<file path="src/rtl/sram_ctrl_sync.sv">
// Single-outstanding controller turning arbiter requests into timed async-SRAM accesses.
// Accept -> ack next cycle; read data WAIT+1 cycles after ack; writes add one recovery cycle.
module sram_ctrl_sync #(
    parameter int AN   = 16,
    parameter int DN   = 8,
    parameter int N    = 2,
    parameter int WAIT = 2
) (
    input  logic          clkSYS,
    input  logic          n_reset,
    input  logic          i_req,
    input  logic [AN-1:0] i_addr,
    input  logic [DN-1:0] i_wdata,
    input  logic          i_wr,
    input  logic [N-1:0]  i_id,
    output logic          o_ack,
    output logic          o_valid,
    output logic [DN-1:0] o_rdata,
    output logic [N-1:0]  o_rd_id,
    output logic [AN-1:0] o_sram_addr,
    output logic [DN-1:0] o_sram_dq_out,
    output logic          o_sram_dq_oe,
    input  logic [DN-1:0] i_sram_dq_in,
    output logic          o_sram_ce_n,
    output logic          o_sram_oe_n,
    output logic          o_sram_we_n
);

    typedef enum logic [1:0] {IDLE, ACCESS, RECOVER} state_t;

    localparam logic [3:0] WAIT_CNT = WAIT[3:0];

    state_t        r_state, w_state_nxt;
    logic [3:0]    r_cnt, w_cnt_nxt;
    logic          r_wr, w_wr_nxt;
    logic [N-1:0]  r_id, w_id_nxt;
    logic          r_ack, w_ack_nxt;
    logic          r_valid, w_valid_nxt;
    logic [DN-1:0] r_rdata, w_rdata_nxt;
    logic [N-1:0]  r_rd_id, w_rd_id_nxt;
    logic [AN-1:0] r_addr, w_addr_nxt;
    logic [DN-1:0] r_dq_out, w_dq_out_nxt;
    logic          r_dq_oe, w_dq_oe_nxt;
    logic          r_ce_n, w_ce_n_nxt;
    logic          r_oe_n, w_oe_n_nxt;
    logic          r_we_n, w_we_n_nxt;

    always_ff @(posedge clkSYS or negedge n_reset) begin
        if (!n_reset) begin
            r_state  <= IDLE;
            r_cnt    <= '0;
            r_wr     <= 1'b0;
            r_id     <= '0;
            r_ack    <= 1'b0;
            r_valid  <= 1'b0;
            r_rdata  <= '0;
            r_rd_id  <= '0;
            r_addr   <= '0;
            r_dq_out <= '0;
            r_dq_oe  <= 1'b0;
            r_ce_n   <= 1'b1;
            r_oe_n   <= 1'b1;
            r_we_n   <= 1'b1;
        end else begin
            r_state  <= w_state_nxt;
            r_cnt    <= w_cnt_nxt;
            r_wr     <= w_wr_nxt;
            r_id     <= w_id_nxt;
            r_ack    <= w_ack_nxt;
            r_valid  <= w_valid_nxt;
            r_rdata  <= w_rdata_nxt;
            r_rd_id  <= w_rd_id_nxt;
            r_addr   <= w_addr_nxt;
            r_dq_out <= w_dq_out_nxt;
            r_dq_oe  <= w_dq_oe_nxt;
            r_ce_n   <= w_ce_n_nxt;
            r_oe_n   <= w_oe_n_nxt;
            r_we_n   <= w_we_n_nxt;
        end
    end

    always_comb begin
        w_state_nxt  = r_state;
        w_cnt_nxt    = r_cnt;
        w_wr_nxt     = r_wr;
        w_id_nxt     = r_id;
        w_ack_nxt    = 1'b0;
        w_valid_nxt  = 1'b0;
        w_rdata_nxt  = r_rdata;
        w_rd_id_nxt  = r_rd_id;
        w_addr_nxt   = r_addr;
        w_dq_out_nxt = r_dq_out;
        w_dq_oe_nxt  = r_dq_oe;
        w_ce_n_nxt   = r_ce_n;
        w_oe_n_nxt   = r_oe_n;
        w_we_n_nxt   = r_we_n;
        case (r_state)
            IDLE: begin
                // The arbiter still holds req during the ack cycle; r_ack blocks a second accept.
                if (i_req && !r_ack) begin
                    w_wr_nxt    = i_wr;
                    w_id_nxt    = i_id;
                    w_addr_nxt  = i_addr;
                    w_ce_n_nxt  = 1'b0;
                    w_ack_nxt   = 1'b1;
                    w_cnt_nxt   = WAIT_CNT;
                    w_state_nxt = ACCESS;
                    if (i_wr) begin
                        w_dq_out_nxt = i_wdata;
                        w_dq_oe_nxt  = 1'b1;
                        w_we_n_nxt   = 1'b0;
                        w_oe_n_nxt   = 1'b1;
                    end else begin
                        w_dq_oe_nxt  = 1'b0;
                        w_we_n_nxt   = 1'b1;
                        w_oe_n_nxt   = 1'b0;
                    end
                end
            end
            ACCESS: begin
                if (r_cnt == 4'd0) begin
                    if (r_wr) begin
                        // Data and address stay driven one more cycle for SRAM hold time.
                        w_we_n_nxt  = 1'b1;
                        w_state_nxt = RECOVER;
                    end else begin
                        w_rdata_nxt = i_sram_dq_in;
                        w_rd_id_nxt = r_id;
                        w_valid_nxt = 1'b1;
                        w_ce_n_nxt  = 1'b1;
                        w_oe_n_nxt  = 1'b1;
                        w_we_n_nxt  = 1'b1;
                        w_state_nxt = IDLE;
                    end
                end else begin
                    w_cnt_nxt = r_cnt - 4'd1;
                end
            end
            RECOVER: begin
                w_dq_oe_nxt = 1'b0;
                w_ce_n_nxt  = 1'b1;
                w_state_nxt = IDLE;
            end
            default: w_state_nxt = IDLE;
        endcase
    end

    assign o_ack         = r_ack;
    assign o_valid       = r_valid;
    assign o_rdata       = r_rdata;
    assign o_rd_id       = r_rd_id;
    assign o_sram_addr   = r_addr;
    assign o_sram_dq_out = r_dq_out;
    assign o_sram_dq_oe  = r_dq_oe;
    assign o_sram_ce_n   = r_ce_n;
    assign o_sram_oe_n   = r_oe_n;
    assign o_sram_we_n   = r_we_n;

endmodule

</file>
<file path="config.mk">
export PLATFORM = ihp-sg13g2
export DESIGN_NAME = sram_ctrl_sync
export DESIGN_NICKNAME = d
export VERILOG_FILES = /design/src/rtl/sram_ctrl_sync.sv
export SDC_FILE = /design/constraint.sdc
export NUM_CORES = 1
export LEC_CHECK = 0
export ABC_AREA = 1
export CORE_MARGIN = 25
export CORE_UTILIZATION = 25
export DETAILED_ROUTE_END_ITERATION = 10
export DONT_BUFFER_PORTS = 1
export PLACE_DENSITY = 0.46
export SETUP_SLACK_MARGIN = 0.2
export SLEW_MARGIN = 20
export SYNTH_ARGS = -nofsm -noshare
export SYNTH_HDL_FRONTEND = slang
export SYNTH_SLANG_ARGS = --single-unit
</file>
<file path="constraint.sdc">
create_clock -name clkSYS -period 1.1 [get_ports clkSYS]
set_input_delay 0.275 -clock clkSYS [delete_from_list [all_inputs] [get_ports clkSYS]]
set_output_delay 0.275 -clock clkSYS [all_outputs]
set_load 0.01 [all_outputs]
</file>
; Word-level counts from Yosys, hierarchy flattened
; Index checks and enable logic that the tools add are counted.
; Widths: inputs -> output; s select.
[word_totals]
ff_bits = 49
inputBits = 38
out_inout_bits = 40
word_cells = 62
[classes]
addsub = 1
n_eq_ne = 6
mux = 24
bitwise = 1
n_reduce_logical = 16
[op_table]
columns = cell, count
row1 = $mux 1, 13
row2 = $reduce_and 3->1, 4
row3 = $mux 4, 2
row4 = $ne 2x2->1 const B, 4
row5 = $pmux 4 s2, 1
row6 = $reduce_and 4->1, 2
row7 = $mux 2, 3
row8 = $pmux 1 s2, 3
row9 = $reduce_and 2->1, 3
row10 = $logic_not 4->1, 1
row11 = $pmux 2 s2, 1
row12 = $reduce_bool 2->1, 2
row13 = $sub 4x1->4 const B, 1
row14 = $pmux 1 s3, 1
row15 = $reduce_bool 3->1, 1
row16 = $eq 2x1->1 const B, 1
row17 = $eq 2x2->1 const B, 1
row18 = $logic_not 2->1, 1
row19 = $logic_and 1x1->1, 1
row20 = $logic_not 1->1, 1
row21 = $not 1->1, 1

; Longest topological paths before layout
; Gate-level depths: netlist of the first run.
[depth]
depth_word = 4
mapped_depth = 8

; Worst setup path after synthesis of the first run
; No wires, ideal clock.
[synth_timing]
path_type = input to register
from = in i_req
to = reg r_dq_out[0] (netlist: o_sram_dq_out[0])
arrival_time_ps = 822
slack_ps = 160
stages = 6
path_buffers = 1
cell_sequence = nor2b_2 > nand2_2 > inv_4 > nand2_2 > buf_4 > mux2_1
[synth_between]
elab_chain_len = 2
[synth_lines]
columns = element, line_no
row1 = start: declaration, 11  ; input logic i_req,
row2 = $logic_and 1x1->1, 100  ; if (i_req && !r_ack) begin
row3 = $reduce_and 3->1 (no source line), --
row4 = end signal: assignment, 74  ; r_dq_out <= w_dq_out_nxt;
row5 = end: declaration, 42  ; logic [DN-1:0] r_dq_out, w_dq_out_nxt;
; No other way between the ends.
; A chain may end at the register's enable or synchronous reset.

; Worst setup path in the final report of the first run
[layout_timing]
from = reg r_cnt[0]
to = reg r_cnt[1]
[layout_between]
elab_chain_len = 3
word_cells_on_any_way = 6
classes_between = add/sub: 1 / eq/ne: 1 / mux: 2 / reduce/logical: 2
[layout_lines]
columns = element, line_no
row1 = start: declaration, 34  ; logic [3:0] r_cnt, w_cnt_nxt;
row2 = start signal: assignment, 66  ; r_cnt <= w_cnt_nxt;
row3 = $sub 4x1->4 or $logic_not 4->1 (tied branches), "136, 121"
row4 = $mux 4 or $ne 2x2->1 (tied branches), --
row5 = $pmux 4 s2 or $reduce_and 3->1 (tied branches), --
; Parallel ways exist; a longest one is shown, timed or not. The select of a mux whose other input is x is not followed.

==> run metrics, run 1 <==
wire length of the first global-routing pass=10.3 mm; period utilization=82.7%; status=completed; CTS Buf Count=9; CTS Hold Bufs=0; Final Routed Wirelength=7.15 mm; crit start category=flip-flop; port buffer count=0; Non-Filler Instances=196; row count=30; Worst path slowest cell=dfrbpq_2; routed vias/inst=5.79; finished layout cell area=3940 µm²; # DRC=0; Mapped Cells=156; Slew headroom=94.8%; Buf+Inv Stages, Crit Path=3; Final #Nets=229; area grow syn2layout=12.0%; Root Driver=buf_4; WP data required=1.22 ns; Max Slew Vio Count=0; Final TNS setup=0 ns; crit-path max cell delay=0.20 ns; placed insts=161; Crit Path Class=reg2reg; skew final=0.00620 ns; post-synthesis sequential area ratio=68.3%; post-route minimum period=0.910 ns; tapcell count=0; All-Layer GR Usage=3.50%; most frequent cells in the layout=44 x dfrbpq_1, 24 x mux2_1, 23 x inv_1, 19 x buf_1, 17 x nand2_1; drt pass-1 iters=4; Compound-Gate Fraction of Synth Area=5.31%; layout cell share with drive strength beyond 1=19.9%; final setup violating endpoints=0; Initial Utilization=26.3%; maximum clock rate=1100 MHz; data arrival time of the critical path=1.03 ns; Mapped Avg Cell Area=22.5 µm²; leakage=612 nW; I/O pin count=78; Fillers=879; XOR/XNOR Fraction of Synth Area=0%; largest net degree at the start of global routing=50; critical path endpoint category=flip-flop; most common cell after layout, fill and taps aside=dfrbpq_1; CTS tree=done; Worst-Margin Slew=0.131 ns; synthesized flop and latch total=49; Yosys cell types=18; Antenna Violating Nets Remaining=0; Simple-Gate Fraction of Synth Area=9.03%; # diodes=0; core footprint=13,400 µm²; Peak VDD IR=6.92 mV; CTS Sinks=49; vias in the first global route=1,255; chip height=169 µm; HP Class=in2async; CP delay by family, top=buffers and inverters; YS warnings=1; Max Buffers Root-to-Sink=2; mux share of post-synthesis cell area=12.4%; critical path fanouts, max=3; Fin. Hold Viols=0; Worst-path clk slew=0.05 ns; PD cells=1500 nW/µm²; hold slack=0.138 ns; vias=1,135; initial antenna violation count=0; main combinational cell family by area after synthesis=multiplexers; Die Footprint=28,400 µm²; Top cell by count, worst path=buf_1; drt initial violations=41; die extent in x=169 µm; WL per Instance=36.5 µm; DP Wirelength=5.33 mm; Clk Latency, worst-skew pair=0.24 ns; CTS H-tree lvls=3; Congestion Overflow GR=0; post-synth net total=194; max-fanout violation count=0; GPL Wtd Cong=0.508; Max-Cap Viols=0; CP cell instances=nor3_2 -> buf_1 -> buf_2 -> nand2_2 -> a21oi_2 -> buf_1 -> o21ai_1 -> nand2_1; Netlist Area Pre-Place=3520 µm²; area post-placement=3560 µm²; final core occ=29.4%; unrepaired setup endpoints after global routing=true
-- cells by family (layout without fill, tap and decap cells) --
logic type,Yosys count,after routing
buf+inv,25,65
mux,24,24
compound gates,20,20
simple gates,38,38
flops,49,49
-- report_power, final --
group          internal [mW]  switching (mW)  total [mW]
Combinational          0.640           0.507        1.15
Clock                  0.321           0.415       0.737
Sequential              3.55           0.477        4.03
Total                   4.51            1.40        5.91
-- state kept, by name, summed over array words and instances (netlist names), 2 cells and up --
name	cells
r_state	2
r_id	2
r_cnt	4
o_rd_id	2
o_sram_addr	16
o_sram_dq_out	8
o_rdata	8
-- timing repair --
item,in CTS,in global routing
resized for setup,9,12
cloned,0,0
setup endpoints to repair,40,41
setup buffers,5,14
pin swaps,2,1
-- worst reg2reg max path, stage by stage (launching register included) --
cell,delay (ns)
dfrbpq_2,0.20
nor3_2,0.11
buf_1,0.09
buf_2,0.08
nand2_2,0.07
a21oi_2,0.08
buf_1,0.08
o21ai_1,0.06
nand2_1,0.04
-- through the flow --
| step | power, mW | worst slack (ns) |
|---|---|---|
| floorplan | 4.70 | 0.163 |
| global placement | 5.06 | 0.0736 |
| detailed placement | 5.08 | 0.0600 |
| CTS | 5.92 | 0.163 |
| global route | 6.31 | 0.0868 |
| finish | 5.91 | 0.190 |
-- final cells by class --
cell class / instances / area (µm²) / area share (%)
timing repair buffer: 29 / 279 / 7.10
inverter: 20 / 120 / 3.04
clock inverter: 7 / 38.1 / 0.968
multi-input combinational: 82 / 960 / 24.4
sequential: 49 / 2410 / 61.2
clock buffer: 9 / 131 / 3.32
-- synth_stat cells --
cell type,instances,share of area (%)
inv_4,1,0.31
nor3_2,1,0.46
o21ai_1,14,3.6
mux2_1,24,12
nand2_2,3,0.93
nand3_1,4,1.0
nand2b_1,2,0.52
a21oi_1,5,1.3
nand2_1,20,4.1
nor2_2,1,0.31
dfrbpq_1,49,68
nor3_1,1,0.26
buf_4,3,1.2
a221oi_1,1,0.41
nor2b_2,1,0.36
nor2_1,5,1.0
buf_2,2,0.52
inv_1,19,2.9
-- metal layers --
metal	wire, µm	GRT usage [%]
Metal4	10	0
Metal5	0	0
Metal2	3840	8.14
Metal3	3300	6.07
-- worst paths after layout --
path                       slack (ns)  cells after the start                      endpoint            startpoint
max                              0.19                      8          r_cnt[1]$_DFFE_PN0P_  r_cnt[0]$_DFFE_PN0P_
min                              0.14                      0        o_rdata[2]$_DFFE_PN0P_               n_reset
min in group clkSYS              0.14                      2        o_rdata[0]$_DFFE_PN0P_       i_sram_dq_in[0]
min reg2reg                      0.30                      2           r_id[1]$_DFFE_PN0P_   r_id[1]$_DFFE_PN0P_
max reg2reg                      0.19                      8          r_cnt[1]$_DFFE_PN0P_  r_cnt[0]$_DFFE_PN0P_
max in group asynchronous        0.93                      0  o_sram_dq_out[1]$_DFFE_PN0P_               n_reset
No activity file was read; power rests on OpenSTA's default activity.
==> run 2, diff against run 1 <==
--- a/config.mk
+++ b/config.mk
@@ -5,7 +5,7 @@
 export SDC_FILE = /design/constraint.sdc
 export NUM_CORES = 1
 export LEC_CHECK = 0
-export ABC_AREA = 1
+export ABC_AREA = 0
 export CORE_MARGIN = 25
 export CORE_UTILIZATION = 25
 export DETAILED_ROUTE_END_ITERATION = 10
==> constraint.sdc (replaced) <==
create_clock -name clkSYS -period 0.9 [get_ports clkSYS]
set_input_delay 0.225 -clock clkSYS [delete_from_list [all_inputs] [get_ports clkSYS]]
set_output_delay 0.225 -clock clkSYS [all_outputs]
set_load 0.01 [all_outputs]
==> run metrics, run 2 <==
status=complete, but fails checks; violated checks=setup timing; CP delay by family, top=simple AND/OR/NAND/NOR gates; Fin. Hold Viols=0; post-synth net total=174; Mapped Cells=136; layout cell share with drive strength beyond 1=41.1%; crit-path max cell delay=0.19 ns; All-Layer GR Usage=3.43%; Final Routed Wirelength=7.06 mm; WL per Instance=39.2 µm; most common cell after layout, fill and taps aside=dfrbpq_2; setup slack after layout=-0.109 ns; Peak VDD IR=17.5 mV; maximum clock rate=991 MHz; row count=31; die extent in x=169 µm; WP data required=1.01 ns; largest net degree at the start of global routing=50; wire length on Metal2=3.15 mm; leakage=637 nW; crit start category=flip-flop; routed vias/inst=6.18; Mapped Avg Cell Area=26.2 µm²; Clk Latency, worst-skew pair=0.23 ns; Antenna Violating Nets Remaining=0; I/O pin count=78; HP Class=in2reg; flop-to-flop setup slack=-0.11 ns; most frequent cells in the layout=37 x dfrbpq_2, 36 x mux2_1, 16 x buf_1, 12 x buf_4, 12 x dfrbpq_1; CTS tree=done; Worst-path clk slew=0.05 ns; core footprint=13,900 µm²; synthesized flop and latch total=49; vias=1,113; Worst-Margin Slew=0.139 ns; post-synthesis sequential area ratio=67.4%; Buf+Inv Stages, Crit Path=3; Congestion Overflow GR=0; number of flip-flops in the largest register=16; Top FF cell, synth=dfrbpq_1; tapcell count=0; CTS Buf Count=9; chip height=169 µm; final setup violating endpoints=41; vias in the first global route=1,249; hold slack=0.0821 ns; DR top layer=Metal4; XOR/XNOR Fraction of Synth Area=0%; CP cell instances=nand2b_2 -> nand3b_1 -> buf_4 -> inv_4 -> and2_2 -> buf_8 -> mux2_1; critical path endpoint category=flip-flop; Worst path slowest cell=dfrbpq_2; YS warnings=1; routed wl Metal4=102 µm; area share of the largest cell type after synthesis=67.4%; main combinational cell family by area after synthesis=multiplexers; top-count cell post-synth=dfrbpq_1; # diodes=0; drt pass-1 iters=4; port buffer count=0; critical path fanouts, max=7; # DRC=0; initial antenna violation count=0; max-fanout violation count=0; Slew headroom=94.4%; Die Footprint=28,700 µm²; CTS H-tree lvls=3; Compound-Gate Fraction of Synth Area=4.33%; top cells by count, synth=49 x dfrbpq_1, 36 x mux2_1, 11 x o21ai_1; post-route minimum period=1.01 ns; Initial Utilization=25.6%; PD cells=1850 nW/µm²; Crit Path Class=reg2reg; Final TNS setup=-2.95 ns; drt initial violations=75; skew final=0.00431 ns; Root Driver=buf_4; top post-synthesis cells by area=dfrbpq_1 67%, mux2_1 18%, o21ai_1 2.8%, buf_8 1.3%, nand3b_1 1.1%; Yosys top cell by area=dfrbpq_1; Max Slew Vio Count=0; Simple-Gate Fraction of Synth Area=6.17%; Netlist Area Pre-Place=3560 µm²; DP Wirelength=5.60 mm; Max Buffers Root-to-Sink=2; GPL Wtd Cong=0.603; Yosys cell types=23; Max-Cap Viols=0; area grow syn2layout=15.4%; Fillers=905; unrepaired setup endpoints after global routing=true; data arrival time of the critical path=1.12 ns; Final #Nets=213; period utilization=112%; CTS Sinks=49; wire length of the first global-routing pass=10.2 mm; mux share of post-synthesis cell area=18.3%; wire length on Metal3=3.81 mm
run 2: cell types whose count changed in the layout (fill, tap and decap cells not counted), sizes merged, moves of 2 or more:
cell | previous run | this run
nand2 | 23 | 3
o21ai | 14 | 11
a21o | 0 | 2
nor2 | 6 | 4
mux2 | 24 | 36
inv | 27 | 14
buf | 38 | 43
nand3b | 0 | 3
a21oi | 5 | 2
run 2: where the power goes:
part	switching, mW	internal [mW]
registers	0.635	4.50
clock network	0.461	0.391
logic	0.594	1.04
run 2: cell families (layout without fill, tap and decap cells):
family,after synthesis,in the layout
flip-flops,49,49
multiplexers,36,36
AND/OR/NAND/NOR,22,22
AO/OA/AOI/OAI,16,16
buffers and inverters,13,57
run 2: worst paths after layout:
check                                 start                           end  cells past startpoint
setup / recovery            o_ack$_DFF_PN0_  o_sram_dq_out[6]$_DFFE_PN0P_                      7
setup reg to reg            o_ack$_DFF_PN0_  o_sram_dq_out[6]$_DFFE_PN0P_                      7
min in group asynchronous           n_reset   o_sram_addr[13]$_DFFE_PN0P_                      0
hold reg to reg            r_wr$_DFFE_PN0P_        r_state[1]$_DFFE_PN0P_                      2
max in group asynchronous           n_reset             o_valid$_DFF_PN0_                      0
hold / removal                         i_wr       o_sram_oe_n$_DFFE_PN1P_                      1
run 2: worst reg2reg max path, stage by stage, from the launching register on:
cell      delay (ns)
dfrbpq_2        0.19
nand2b_2        0.10
nand3b_1        0.12
buf_4           0.10
inv_4           0.02
and2_2          0.11
buf_8           0.09
mux2_1          0.16
run 2: stage by stage:
step	std cells	utilization, %	power [mW]	area, µm²	setup WS, ns
after floorplan	136	-	5.92	3560	-0.0830
after global placement	154	26.5	6.40	3680	-0.164
after detailed placement	154	26.5	6.47	3680	-0.194
after CTS	176	28.8	7.55	4000	-0.0959
after global routing	180	29.6	8.03	4110	-0.171
final	180	29.6	7.62	4110	-0.109
run 2: layer usage:
metal	vias to the layer above	global-route usage, %
Metal4	0	0
Metal1	591	-
Metal2	503	7.24
Metal5	-	0
Metal3	19	6.53
run 2: what timing repair did:
item,in CTS,in global routing
endpoints found under the setup margin,66,89
resized for setup,31,32
pin swaps,5,2
setup buffers,6,4
hold buffers,0,0
run 2: cell type report:
cell class	count	area, µm²	area share [%]
Sequential cell	49	2470	60.1
Clock inverter	7	38.1	0.928
Multi-Input combinational cell	74	1040	25.2
Clock buffer	9	131	3.18
Inverter	7	52.6	1.28
Timing Repair Buffer	34	383	9.32
==> run 3, diff against run 2 <==
--- a/config.mk
+++ b/config.mk
@@ -6,11 +6,13 @@
 export NUM_CORES = 1
 export LEC_CHECK = 0
 export ABC_AREA = 0
+export CELL_PAD_IN_SITES_DETAIL_PLACEMENT = 1
+export CELL_PAD_IN_SITES_GLOBAL_PLACEMENT = 2
 export CORE_MARGIN = 25
 export CORE_UTILIZATION = 25
 export DETAILED_ROUTE_END_ITERATION = 10
 export DONT_BUFFER_PORTS = 1
-export PLACE_DENSITY = 0.46
+export PLACE_DENSITY = 0.59
 export SETUP_SLACK_MARGIN = 0.2
 export SLEW_MARGIN = 20
 export SYNTH_ARGS = -nofsm -noshare
==> run metrics, run 3 (same netlist as run 2, synthesis figures left out) <==
row count=31; reg2reg end=o_sram_addr[10]$_DFFE_PN0P_; Non-Filler Instances=185; WP data required=1.02 ns; PD cells=1860 nW/µm²; unrepaired setup endpoints after global routing=true; I/O pin count=78; tapcell count=0; Clk Latency, worst-skew pair=0.23 ns; Crit Path Class=reg2reg; status=complete, but fails checks; placed insts=154; Reg2Reg Depth=7; hold endpoint=o_sram_oe_n$_DFFE_PN1P_; maximum clock rate=968 MHz; period utilization=115%; final setup violating endpoints=44; wire length of the first global-routing pass=10.9 mm; chip height=169 µm; CTS Buf Count=9; initial antenna violation count=0; drt pass-1 iters=3; Die Footprint=28,700 µm²; Antenna Violating Nets Remaining=0; critical path endpoint category=flip-flop; # DRC=0; critical path fanouts, max=6; number of flip-flops in the largest register=16; setup slack after layout=-0.133 ns; CTS H-tree lvls=3; CTS Sinks=49; drt initial violations=33; most frequent cells in the layout=36 x mux2_1, 36 x dfrbpq_2, 23 x buf_1, 13 x dfrbpq_1, 11 x o21ai_1; skew final=0.00577 ns; sequential share of power=66.2%; clock share of power=11.2%; Worst R2R Start=o_ack$_DFF_PN0_; Slew headroom=94.0%; vias in the first global route=1,294; flop-to-flop setup slack=-0.13 ns; GPL Wtd Cong=0.557; leakage=617 nW; violated checks=setup timing; Peak VDD IR=10.0 mV; internal power=6.00 mW; Hold Path Depth=1; Worst-path clk slew=0.05 ns; crit start category=flip-flop; vias=1,145; final core occ=30.2%; post-route minimum period=1.03 ns; switching share of power=23.0%; largest net degree at the start of global routing=50; Max Buffers Root-to-Sink=2; # diodes=0; DP Wirelength=6.01 mm; core footprint=13,900 µm²; max-fanout violation count=0; hold slack=0.0701 ns; data arrival time of the critical path=1.15 ns; switching pwr=1.79 mW; layout cell share with drive strength beyond 1=39.5%; Final #Nets=218; Hold Crit Start=i_wr; Worst-Margin Slew=0.152 ns; Final TNS setup=-4.12 ns; WL per Instance=41.5 µm; Root Driver=buf_4; Initial Utilization=25.6%; CTS tree=done; Max Slew Vio Count=0; All-Layer GR Usage=3.65%; Congestion Overflow GR=0; port buffer count=0; HP Class=in2reg; combinational power share=22.6%; Max-Cap Viols=0; area grow syn2layout=17.8%; die extent in x=169 µm; Fin. Hold Viols=0; routed vias/inst=6.19; Final Routed Wirelength=7.68 mm; Fillers=955
-- run 3: critical path, stage by stage (launching register included) --
cell	delay, ns
dfrbpq_2	0.19
nand2b_2	0.11
nand3b_1	0.11
buf_2	0.11
buf_1	0.09
buf_8	0.09
buf_4	0.09
mux2_1	0.13
-- run 3: cell type report --
type | count | area [µm²] | share of cell area (%)
sequential | 49 | 2470 | 58.8
multi-input combinational | 74 | 1040 | 24.9
timing repair buffer | 39 | 455 | 10.9
clock buffer | 9 | 131 | 3.12
inverter | 7 | 59.9 | 1.43
clock inverter | 7 | 38.1 | 0.909
-- run 3: what timing repair did --
action	in CTS	in global routing
setup buffers	10	5
hold buffers	0	0
pin swaps	10	3
setup endpoints to repair	71	89
gates resized for setup	40	22
-- run 3: power by group through the flow --
stage / clock network [mW] / logic (mW) / registers (mW)
finish: 0.874 / 1.76 / 5.16
global route: 0.991 / 1.92 / 5.29
CTS: 0.905 / 1.69 / 5.15
detailed placement: 0 / 1.51 / 5.09
global placement: 0 / 1.43 / 5.08
floorplan: 0 / 1.09 / 4.83
-- run 3: stage by stage --
step | power [mW] | setup WS (ns) | instance area, µm²
5_1_grt | 8.20 | -0.172 | 4190
3_5_place_dp | 6.59 | -0.116 | 3720
2_1_floorplan | 5.92 | -0.0830 | 3560
4_1_cts | 7.74 | -0.122 | 4080
6_report | 7.79 | -0.133 | 4190
3_3_place_gp | 6.51 | -0.0877 | 3720
-- run 3: how the worst max path moves through the flow --
| stage | cells past startpoint | startpoint | to | slack (ns) |
|---|---|---|---|---|
| after floorplan | 7 | o_ack$_DFF_PN0_ | o_sram_dq_out[0]$_DFFE_PN0P_ | -0.08 |
| after global placement | 7 | o_ack$_DFF_PN0_ | o_sram_dq_out[1]$_DFFE_PN0P_ | -0.09 |
| after detailed placement | 7 | o_ack$_DFF_PN0_ | o_sram_dq_out[2]$_DFFE_PN0P_ | -0.12 |
| after CTS | 7 | o_ack$_DFF_PN0_ | o_sram_dq_out[2]$_DFFE_PN0P_ | -0.12 |
| after global routing | 7 | o_ack$_DFF_PN0_ | o_sram_addr[10]$_DFFE_PN0P_ | -0.17 |
| final | 7 | o_ack$_DFF_PN0_ | o_sram_addr[10]$_DFFE_PN0P_ | -0.13 |
-- run 3: layer usage --
metal   routed length (µm)  vias to the layer above  GRT usage (%)
Metal5                   0                        -              0
Metal4                  10                        0              0
Metal3                3190                        5           5.66
Metal2                4470                      533           9.35
Metal1                   -                      607              -
